--- src/rtl/mux16_rr_sched.sv ---
// Round-robin scheduler in front of a 16:1 single-bit mux. Arbitrates the
// request vector, drives the mux select and a one-hot grant, and holds each
// grant for hold_len+1 cycles or until the grantee drops its request.
module mux16_rr_sched #(
  parameter int unsigned NREQ = 16,
  parameter int unsigned SELW = 4
) (
  input  logic            clk,
  input  logic            rst_n,
  input  logic [NREQ-1:0] req,
  input  logic [3:0]      hold_len,
  output logic [SELW-1:0] sel,
  output logic [NREQ-1:0] gnt,
  output logic            valid,
  output logic            done
);

  typedef enum logic [0:0] {StIdle, StBusy} state_e;

  state_e            state_q, state_d;
  logic [SELW-1:0]   last_q, last_d;
  logic [3:0]        cnt_q, cnt_d;
  logic [SELW-1:0]   sel_q, sel_d;
  logic [NREQ-1:0]   gnt_q, gnt_d;
  logic              valid_q, valid_d;
  logic              done_q, done_d;

  logic [SELW-1:0]   win;
  logic [SELW-1:0]   cand;
  logic              found;
  logic              any_req;

  assign any_req = |req;

  // Round-robin search starting just after the last grantee; the previous
  // grantee is scanned last. Index arithmetic wraps because NREQ == 2**SELW.
  always_comb begin
    win   = last_q;
    cand  = last_q;
    found = 1'b0;
    for (int unsigned i = 1; i <= NREQ; i++) begin
      cand = last_q + SELW'(i);
      if (!found && req[cand]) begin
        win   = cand;
        found = 1'b1;
      end
    end
  end

  // Next-state and registered-output logic.
  always_comb begin
    state_d = state_q;
    last_d  = last_q;
    cnt_d   = cnt_q;
    sel_d   = sel_q;
    gnt_d   = gnt_q;
    valid_d = valid_q;
    done_d  = 1'b0;

    unique case (state_q)
      StIdle: begin
        if (any_req) begin
          state_d = StBusy;
          sel_d   = win;
          gnt_d   = {{(NREQ-1){1'b0}}, 1'b1} << win;
          valid_d = 1'b1;
          cnt_d   = hold_len;
          last_d  = win;
        end
      end
      StBusy: begin
        if (req[sel_q] && (cnt_q != 4'd0)) begin
          cnt_d = cnt_q - 4'd1;
        end else begin
          // Grant ends here; hand over without a gap if anyone is waiting.
          done_d = 1'b1;
          if (any_req) begin
            sel_d   = win;
            gnt_d   = {{(NREQ-1){1'b0}}, 1'b1} << win;
            valid_d = 1'b1;
            cnt_d   = hold_len;
            last_d  = win;
          end else begin
            state_d = StIdle;
            gnt_d   = '0;
            valid_d = 1'b0;
          end
        end
      end
      default: begin
        state_d = StIdle;
        gnt_d   = '0;
        valid_d = 1'b0;
      end
    endcase
  end

  // State registers with synchronous active-low reset; last resets to the
  // top index so the first search after reset begins at index 0.
  always_ff @(posedge clk) begin
    if (!rst_n) begin
      state_q <= StIdle;
      last_q  <= '1;
      cnt_q   <= '0;
      sel_q   <= '0;
      gnt_q   <= '0;
      valid_q <= 1'b0;
      done_q  <= 1'b0;
    end else begin
      state_q <= state_d;
      last_q  <= last_d;
      cnt_q   <= cnt_d;
      sel_q   <= sel_d;
      gnt_q   <= gnt_d;
      valid_q <= valid_d;
      done_q  <= done_d;
    end
  end

  assign sel   = sel_q;
  assign gnt   = gnt_q;
  assign valid = valid_q;
  assign done  = done_q;

endmodule

--- config.mk ---
export PLATFORM = ihp-sg13g2
export DESIGN_NAME = mux16_rr_sched
export DESIGN_NICKNAME = d
export VERILOG_FILES = /design/src/rtl/mux16_rr_sched.sv
export SDC_FILE = /design/constraint.sdc
export NUM_CORES = 1
export LEC_CHECK = 0
export BUFFER_PORTS_ARGS = -buffer_cell sg13g2_buf_2
export CORE_ASPECT_RATIO = 1.1
export CORE_MARGIN = 20
export CORE_UTILIZATION = 62
export CTS_CLUSTER_DIAMETER = 40
export DETAILED_ROUTE_END_ITERATION = 6
export GPL_TIMING_DRIVEN = 0
export PLACE_DENSITY = 0.83
export SLEW_MARGIN = 20
export SYNTH_ARGS = -nofsm -noshare
export SYNTH_HDL_FRONTEND = slang
export SYNTH_SLANG_ARGS = --single-unit
--- constraint.sdc ---
create_clock -name clk -period 5.2 [get_ports clk]
set_input_delay 1.04 -clock clk [delete_from_list [all_inputs] [get_ports clk]]
set_output_delay 1.04 -clock clk [all_outputs]
set_load 0.02 [all_outputs]
==> results of run 1 <==
-- layer usage --
metal   up-vias  global-route usage, %  part of all wire [%]
Metal5        -                      0                  0.14
Metal4        4                  0.913                    11
Metal3      300                   14.4                    39
Metal2     2045                   30.0                    49
Metal1     2080                      -                     -
-- registers in the layout, summed over array words and instances, names as in the netlist --
signal,count
state_q,1
valid,1
sel,4
last_q,4
gnt,16
done,1
cnt_q,4
-- synth_stat cells, drive strengths merged --
cell    instances  area share [%]
nand3          12             1.4
nor2b           7            0.83
nand3b          7             1.2
nand4           6            0.86
buf            65              10
nor2           28             2.7
o21ai          45             5.4
a21o            5            0.83
or3             2            0.33
xnor2          11             2.1
and3            3            0.50
a221oi         22             4.2
dfrbpq         31              20
or4             3            0.57
or2             9             1.1
and2           17             2.0
mux2           43              10
inv            18             1.3
nand2          51             4.9
nor3            4            0.57
xor2            1            0.19
and4            3            0.57
nand2b         17             2.0
mux4           39              20
nor4            8             1.3
a21oi          25             3.0
tiehi           1           0.095
a22oi          16             2.3
-- final timing paths --
check | startpoint | endpoint | slack (ns) | cells past startpoint
max reg2reg | last_q[1] | gnt[14] | 1.56 | 17
max | last_q[1] | gnt[14] | 1.56 | 17
min | gnt[4] | gnt[4] | 0.28 | 2
min reg2reg | gnt[4] | gnt[4] | 0.28 | 2
-- final cells by class --
class	count	area, sq um
clock buffer	9	131
inverter	18	99.8
clock inverter	1	5.44
fill	565	3410
timing repair buffer	68	544
sequential	31	1520
multi-input combinational	384	5220
tie	31	225
buffer	65	769
-- metrics by stage --
stage | setup WS (ns) | hold WS (ns)
final | 1.56 | 0.284
after global routing | 1.37 | 0.299
after CTS | 1.63 | 0.286
after detailed placement | 1.45 | 0.276
after global placement | 1.74 | 0.272
after floorplan | 2.14 | 0.283
-- worst min-delay path, cell delays in order, from the launching register on --
cell      delay, ns
dfrbpq_1       0.18
nand2_1        0.04
o21ai_1        0.04
-- logic make-up after synthesis --
family / synth area share (%)
other: 0.0953
buffers and inverters: 11.4
AND/OR/NAND/NOR: 20.8
multiplexers: 29.8
flip-flops: 19.9
XOR/XNOR: 2.29
AO/OA/AOI/OAI: 15.7
==> key figures, run 1 <==
Outcome
  • Outcome: finished, final reports clean

GRT
  • Initial antenna violation count: 0
  • Vias in the first global route: 4182
  • Largest net degree at the start of global routing: 9
  • First-pass GRT wire length: 28100 um
  • All-layer global routing usage: 10.8%
  • Overflow after GRT: 0

Timing
  • Setup TNS: 0 ns
  • Unrepaired setup endpoints after global routing: false
  • Final Setup Violations: 0
  • Final min period: 3.64 ns
  • Pins Over Slew Limit: 0
  • Max Fclk: approximately 0.27 GHz
  • Max-fanout violation count: 0
  • Slew margin rel.: 84.3%
  • Layout Skew: 0.00712 ns
  • Slew @ Worst Pin: 0.394 ns
  • Post-route clock period utilization: a little over two thirds
  • Endpoints failing hold: 0

Clock tree
  • Worst-path clk slew: 0.04 ns
  • CTS buffer count: 9
  • Post-CTS setup buffer count: 0
  • CTS hold repair buffers: 0
  • Clock Tree Root: buf_4
  • Resize count post-CTS: 0
  • CTS tree: built
  • Htree depth: 3
  • CTS sink count: 31
  • Worst skew pair latency: around 0.22 ns
  • CTS Buffer Depth: 2

Setup path
  • Worst Setup Start Kind: flip-flop
  • Worst Path Buf+Inv: 7
  • Crit path required time: 5.28 ns
  • CP most frequent cell: buf_1
  • CP cell instances: buf_16 -> buf_16 -> buf_1 -> buf_8 -> buf_1 -> buf_4 -> buf_1 -> mux2_1 -> mux4_1 -> a221oi_1 -> nand2b_1 -> nor4_1 -> nand4_1 -> and4_1 -> a22oi_1 -> nand3_1 -> o21ai_1
  • Top cell family by delay on the critical path: buffers and inverters
  • Crit end category: flip-flop
  • Critical path's slowest cell: a221oi_1
  • Arr. time, crit path: 3.72 ns
  • CP max FO: 8
  • Critical path class: reg -> reg
  • CP max stage delay: 0.28 ns

Die
  • Core Footprint: between 10000 and 15000 sq um
  • Die H: between 150 and 200 um
  • Row count: 30
  • Die Area: 22800 sq um
  • Ports: 44
  • Initial Utilization: a little under two thirds
  • Well-tap cell count: 0
  • DIE WIDTH: 146 um

Synthesis
  • Netlist cell types: 36
  • Post-synthesis register bit count: 31
  • Ys Warns: 1
  • Synthesized cell area: 7610 sq um
  • Gate Count Post-Synth: 499
  • Seq/Total Area, Yosys: 19.9%
  • Synth Area per Inst: 15.3 sq um

Routing
  • Metal2 wire length: 8920 um
  • Via count: ~4400
  • TritonRoute pass-1 iters: 4
  • 1st-iter DRT viols: 423
  • Routed wire per std cell: between 20 and 30 um
  • Metal4 wire len: between 2000 and 2500 um
  • WL Metal3: 7100 um
  • WL final: 18100 um
  • ANT nets after route: 0
  • Vias per inst: 7.30
  • Residual DRC: 0

Layout
  • Share of cells above drive strength 1: between 10% and 20%
  • Layout net count: 630
  • Most common cell after layout, fill and taps aside: buf_1
  • Inserted Diodes: 0
  • Area growth, synth to finish: 11.8%
  • Final core occ: between 70% and 80%
  • Most frequent cells in the layout: 73 x buf_1, 51 x nand2_1, 45 x o21ai_1
  • Final instance area: 8510 sq um
  • Fin cells: about 610

Run
  • Max-cap viol count: 0

Placement
  • Placed cell area: 8380 sq um
  • Port Buf Inserts: 28
  • Placed Cells incl. Taps: 597
  • Hpwl dp: 15000 um
  • Global placement routability congestion: 0.504

Min path
  • Worst hold path class: reg -> reg
Power of run 1 is not shown: default switching activity piles up to over one toggle a cycle in this logic, so the estimate is an artifact.
==> run 2: changes to the inputs <==
Settings changed: ABC_AREA set to 1, CORE_UTILIZATION 62 to 55, PLACE_DENSITY 0.83 to 0.79.
Clock period 5.2 ns to 3 ns, I/O delays scaled along.
==> run 2 against run 1 <==
  * Register-to-register slack worse by 1.5 ns
  * Fmax grew 24%
  * Critical path depth grew 14
  * Utilization is 1.3 points higher
  * Sequential share of layout area up 2.3 points
==> key figures, run 2 <==
Die
  • Ports: between 40 and 50
  • Well-tap cell count: 0
  • Core Footprint: 10400 sq um
  • Die Area: 20700 sq um
  • Die H: 149 um
  • DIE WIDTH: 139 um
  • Initial Utilization: 56.9%
  • Row count: 28

Timing
  • Pins Over Slew Limit: 0
  • Post-route clock period utilization: 97.8%
  • Max Fclk: around 0.34 GHz
  • Slew @ Worst Pin: 0.311 ns
  • Layout Skew: 0.00680 ns
  • Endpoints failing hold: 0
  • Slew margin rel.: between 80% and 90%
  • Final Setup Violations: 0
  • Max-fanout violation count: 0
  • Final min period: 2.93 ns
  • Unrepaired setup endpoints after global routing: true

Clock tree
  • Worst-path clk slew: roughly 0.04 ns
  • Clock Tree Root: buf_4
  • CTS tree: built
  • Htree depth: 3
  • Worst skew pair latency: 0.22 ns
  • CTS Buffer Depth: 2
  • CTS sink count: 31
  • CTS buffer count: 9

Setup path
  • CP max FO: 8
  • Worst Setup Start Kind: flip-flop
  • Arr. time, crit path: between 3 and 4 ns
  • CP max stage delay: 0.20 ns
  • Crit end category: flip-flop
  • CP most frequent cell: nand2_1
  • Crit path required time: roughly 3 ns
  • Critical path class: reg -> reg
  • Top cell family by delay on the critical path: simple AND/OR/NAND/NOR gates
  • Critical path's slowest cell: dfrbpq_2
  • Worst Path Buf+Inv: 8

Placement
  • Placed Cells incl. Taps: 638
  • Hpwl dp: 11600 um
  • Global placement routability congestion: approximately 0.5
  • Port Buf Inserts: 43

Synthesis
  • Largest family of logic cells by synthesized area: simple AND/OR/NAND/NOR gates
  • Top-count cell post-synth: nand2_1
  • Post-synthesis mux area share: 0.612%
  • Post-synthesis register bit count: 31
  • XOR/XNOR share of the synthesized area: 3.18%
  • Netlist cell types: 33
  • Post-synth top area share: 25.6%
  • Post-synth top cells: 161 x nand2_1, 68 x nand3_1, 55 x a21oi_1, 50 x nor2_1, 47 x inv_1
  • Synth area leaders: dfrbpq_1 26%, nand2_1 20%, nand3_1 10%, a21oi_1 8.4%, nor2_1 6.1%
  • Synth Flop Type: dfrbpq_1
  • Synth Area per Inst: 10.9 sq um
  • Biggest area consumer among synthesized cells: dfrbpq_1
  • Post-synthesis compound-gate area fraction: 14.2%
  • Synthesized cell area: 5930 sq um
  • Gate Count Post-Synth: around 550
  • Ys Warns: 1
  • Seq/Total Area, Yosys: 25.6%
  • Simple-Gate Fraction of Synth Area: 47.5%

Layout
  • Most frequent cells in the layout: 133 x nand2_1, 68 x nand3_1, 64 x buf_1
  • Share of cells above drive strength 1: between 20% and 30%
  • Inserted Diodes: 0
  • Layout fillers: ~550
  • Area growth, synth to finish: 27.8%
  • Most common cell after layout, fill and taps aside: nand2_1
  • Final core occ: 72.7%
  • Max reg flops: 16
  • Layout net count: slightly above 700
  • Fin cells: 696

Run
  • Max-cap viol count: 0

Routing
  • 1st-iter DRT viols: 341
  • WL final: 15200 um
  • ANT nets after route: 0
  • Vias per inst: 6.14
  • Routed wire per std cell: between 20 and 25 um
  • Via count: around 4300
  • TritonRoute pass-1 iters: 5
  • Residual DRC: 0

GRT
  • Vias in the first global route: roughly 3700
  • Initial antenna violation count: 0
  • Overflow after GRT: 0
  • Largest net degree at the start of global routing: 9
  • All-layer global routing usage: 9.32%
  • First-pass GRT wire length: 22200 um

Min path
  • Worst hold path class: reg -> reg

Outcome
  • Outcome: finished, final reports clean
-- run 2: changes by cell type after synthesis, moves of 13 or more --
| cell | delta |
|---|---|
| a21oi_1 | +30 |
| a221oi_1 | -20 |
| a22oi_1 | -13 |
| and2_1 | -13 |
| buf_1 | -21 |
| inv_1 | +30 |
| mux2_1 | -39 |
| mux4_1 | -39 |
| nand2_1 | +110 |
| nand3_1 | +56 |
| nor2_1 | +22 |
| nor2_2 | +14 |
| o21ai_1 | -25 |
-- run 2: layer usage --
layer,vias to the layer above,track usage [%],wire length [um]
Metal5,-,0,34
Metal3,282,11.9,5400
Metal2,1904,27.1,8100
Metal4,10,0.552,1690
Metal1,2080,-,-
-- run 2: path summary, 6_finish.rpt --
kind	start	end	slack [ns]	cells after the start
min reg2reg	gnt[9]	gnt[9]	0.30	2
max	last_q[1]	gnt[0]	0.07	31
min	gnt[9]	gnt[9]	0.30	2
max reg2reg	last_q[1]	gnt[0]	0.07	31
-- run 2: stage by stage --
stage / setup slack [ns] / cell area [sq um] / TNS (ns) / hold slack (ns)
after global placement: -0.123 / 6540 / -0.987 / 0.295
after detailed placement: -0.320 / 6680 / -5.16 / 0.295
final: 0.0673 / 7580 / 0 / 0.304
after CTS: 0.00413 / 6940 / 0 / 0.308
after floorplan: 0.297 / 6150 / 0 / 0.287
after global routing: -0.176 / 7580 / -1.87 / 0.322
-- run 2: timing repair --
| item | CTS | global route |
|---|---|---|
| cloned | 0 | 0 |
| setup buffers | 13 | 35 |
| setup endpoints to repair | 24 | 24 |
| pin swaps | 4 | 31 |
| hold buffers | 0 | 0 |
| gates resized for setup | 8 | 69 |
-- run 2: kinds of logic (layout without fill, tap and decap cells) --
group / Yosys count / in the layout
mux: 2 / 2
compound gates: 87 / 87
simple gates: 342 / 342
buf+inv: 70 / 190
flops: 31 / 31
xor+xnor: 13 / 13
other cells: 1 / 31
-- run 2: area by class of cell --
class	count	area, sq um	area share [%]
clock buffers	9	131	1.72
plain buffers	21	316	4.17
repair buffers	110	1070	14.2
flip-flops and latches	31	1520	20.1
inverters	49	278	3.66
tie cells	31	225	2.97
clock inverters	1	5.44	0.0719
multi-input cells	444	4020	53.1
-- run 2: worst min-delay path: cells and delay by family, from the launching register on --
family,cells,cell delay (ns)
flops,1,0.18
simple gates,1,0.04
compound gates,1,0.06
Power of run 2 is left out for the same reason.
==> run 3: changes to the inputs <==
Settings changed: ABC_AREA 1 to 0, CORE_UTILIZATION 55 to 57, GPL_TIMING_DRIVEN 0 to unset, PLACE_DENSITY 0.79 to 0.8.
==> run 3 against run 2 <==
  * Critical path depth down 18
  * Global-route usage grew 0.27 points
  * Highest routed layer unchanged
  * Die area is 17% higher
  * Worst hold slack lost 0.013 ns
  * Register-to-register slack better by 0.19 ns
  * Sequential share of layout area fell by 1.3 points
  * Cell count fell by 17%
  * Sequential cell count stayed put
  * Clock-buffer cell count stayed put
  * Critical endpoint is now gnt[6]
  * Fmax up 6.7%
==> key figures, run 3 (synthesis results as in run 1) <==
Outcome
  • Outcome: finished, final reports clean

Layout
  • Register area: around 1500 sq um
  • Max reg flops: 16
  • Most frequent cells in the layout: 52 x buf_1, 51 x nand2_1, 51 x buf_2
  • Share of cells above drive strength 1: between 10% and 20%
  • Inserted Diodes: 0
  • Area of the multi-input gates: 5230 sq um
  • Fin cells: slightly below 600
  • Most common cell after layout, fill and taps aside: buf_1
  • Area growth, synth to finish: 5.91%
  • Layout fillers: roughly 690
  • Layout net count: 601

Timing
  • Unrepaired setup endpoints after global routing: false
  • Pins Over Slew Limit: 0
  • Setup TNS: 0 ns
  • Endpoints failing hold: 0
  • Post-route clock period utilization: 91.6%
  • Max Fclk: 0.364 GHz
  • Max-fanout violation count: 0
  • Hold WS: 0.290 ns
  • Slew @ Worst Pin: 0.484 ns
  • Final Setup Violations: 0
  • Final min period: approximately 2.7 ns
  • Layout Skew: 0.00447 ns
  • Slew margin rel.: between 80% and 90%

Placement
  • Placed Cells incl. Taps: 565
  • Hpwl dp: 14000 um
  • Port Buf Inserts: 43
  • Global placement routability congestion: between 0.5 and 0.6

Setup path
  • Worst Path Buf+Inv: 3
  • Reg2reg end: gnt[6]
  • CP Depth: 13
  • Reg2reg path depth: 13
  • CP most frequent cell: mux2_1
  • CP max stage delay: 0.26 ns
  • Crit end category: flip-flop
  • Critical path class: reg -> reg
  • CP max FO: 8
  • Top cell family by delay on the critical path: simple AND/OR/NAND/NOR gates
  • Arr. time, crit path: 2.84 ns
  • Crit path required time: 3.09 ns
  • CP cell instances: buf_4 -> buf_1 -> mux2_1 -> mux4_1 -> mux2_1 -> or3_1 -> nor4_2 -> buf_2 -> nand4_1 -> and4_1 -> a22oi_1 -> nand3_1 -> o21ai_1
  • Critical path's slowest cell: dfrbpq_1
  • R2R Setup Slk: about 0.25 ns
  • Reg-to-Reg Start: last_q[2]
  • Worst Setup Start Kind: flip-flop

Die
  • Row count: 31
  • Die Area: 24200 sq um
  • Well-tap cell count: 0
  • Initial Utilization: between 50% and 60%
  • Die H: between 150 and 200 um
  • DIE WIDTH: 150 um
  • Ports: 44
  • Core Footprint: 12900 sq um

Routing
  • Metal2 wire length: 8980 um
  • Residual DRC: 0
  • 1st-iter DRT viols: 374
  • Via count: 4343
  • TritonRoute pass-1 iters: 4
  • Vias per inst: 7.51
  • Metal4 wire len: 1340 um
  • WL final: between 15000 and 20000 um
  • Routed wire per std cell: 29.4 um
  • ANT nets after route: 0
  • WL Metal3: 6680 um

Clock tree
  • Htree depth: 3
  • CTS buffer count: 9
  • CTS Buffer Depth: 2
  • Clock Tree Root: buf_4
  • Worst skew pair latency: 0.22 ns
  • Worst-path clk slew: approximately 0.04 ns
  • CTS sink count: 31
  • CTS tree: built
  • CTS hold repair buffers: 0

GRT
  • Overflow after GRT: 0
  • Largest net degree at the start of global routing: 9
  • Vias in the first global route: 3940
  • First-pass GRT wire length: 26500 um
  • All-layer global routing usage: 9.59%
  • Initial antenna violation count: 0

Min path
  • Worst hold path class: reg -> reg
  • Hold Crit Endpoint: gnt[14]
  • Hold Path Depth: 2
  • Hold wc startpoint: gnt[14]

Run
  • Max-cap viol count: 0
-- run 3: cell count changes in the layout (fill, tap and decap cells not counted), moves of 20 or more --
cell	change
a21oi_1	-29
a221oi_1	+20
inv_1	-28
mux2_1	+39
mux4_1	+39
nand2_1	-82
nand2_2	-34
nand3_1	-56
o21ai_1	+25
-- run 3: how the worst max path moves through the flow --
stage / start / to / slack, ns
final: last_q[2] / gnt[6] / 0.25
after global routing: last_q[2] / gnt[13] / 0.04
after CTS: last_q[1] / gnt[6] / 0.11
after detailed placement: req[8] / gnt[6] / 0.04
after global placement: req[8] / gnt[10] / 0.15
after floorplan: req[7] / gnt[9] / 0.38
-- run 3: layout make-up --
cell class / count / share of cell area, %
tie: 31 / 2.79
clock buffer: 9 / 1.62
sequential: 31 / 18.8
timing repair buffer: 104 / 10.6
inverter: 18 / 1.24
clock inverter: 1 / 0.0675
multi-input combinational: 384 / 64.9
-- run 3: layer usage --
metal / vias to the layer above / share of wire [%] / track usage, %
Metal5: - / 0.041 / 0
Metal3: 248 / 39 / 13.3
Metal4: 4 / 7.9 / 0.207
Metal2: 2063 / 53 / 26.2
Metal1: 2028 / - / -
-- run 3: what timing repair did --
action,CTS,global route
gates resized for setup,0,2
setup buffers,0,3
endpoints found under the setup margin,0,16
-- run 3: tightest hold or removal path, cell delays in order (launching register included) --
cell      delay (ns)
dfrbpq_1        0.18
nand2_1         0.04
o21ai_1         0.04
-- run 3: stage by stage --
step	setup WS, ns	utilization (%)	instance area [sq um]
6_report	0.252	62.6	8060
5_1_grt	0.0389	62.6	8060
4_1_cts	0.108	62.3	8030
3_5_place_dp	0.0424	61.3	7890
3_3_place_gp	0.148	61.3	7890
2_1_floorplan	0.384	-	7830
Power of run 3 is left out for the same reason.
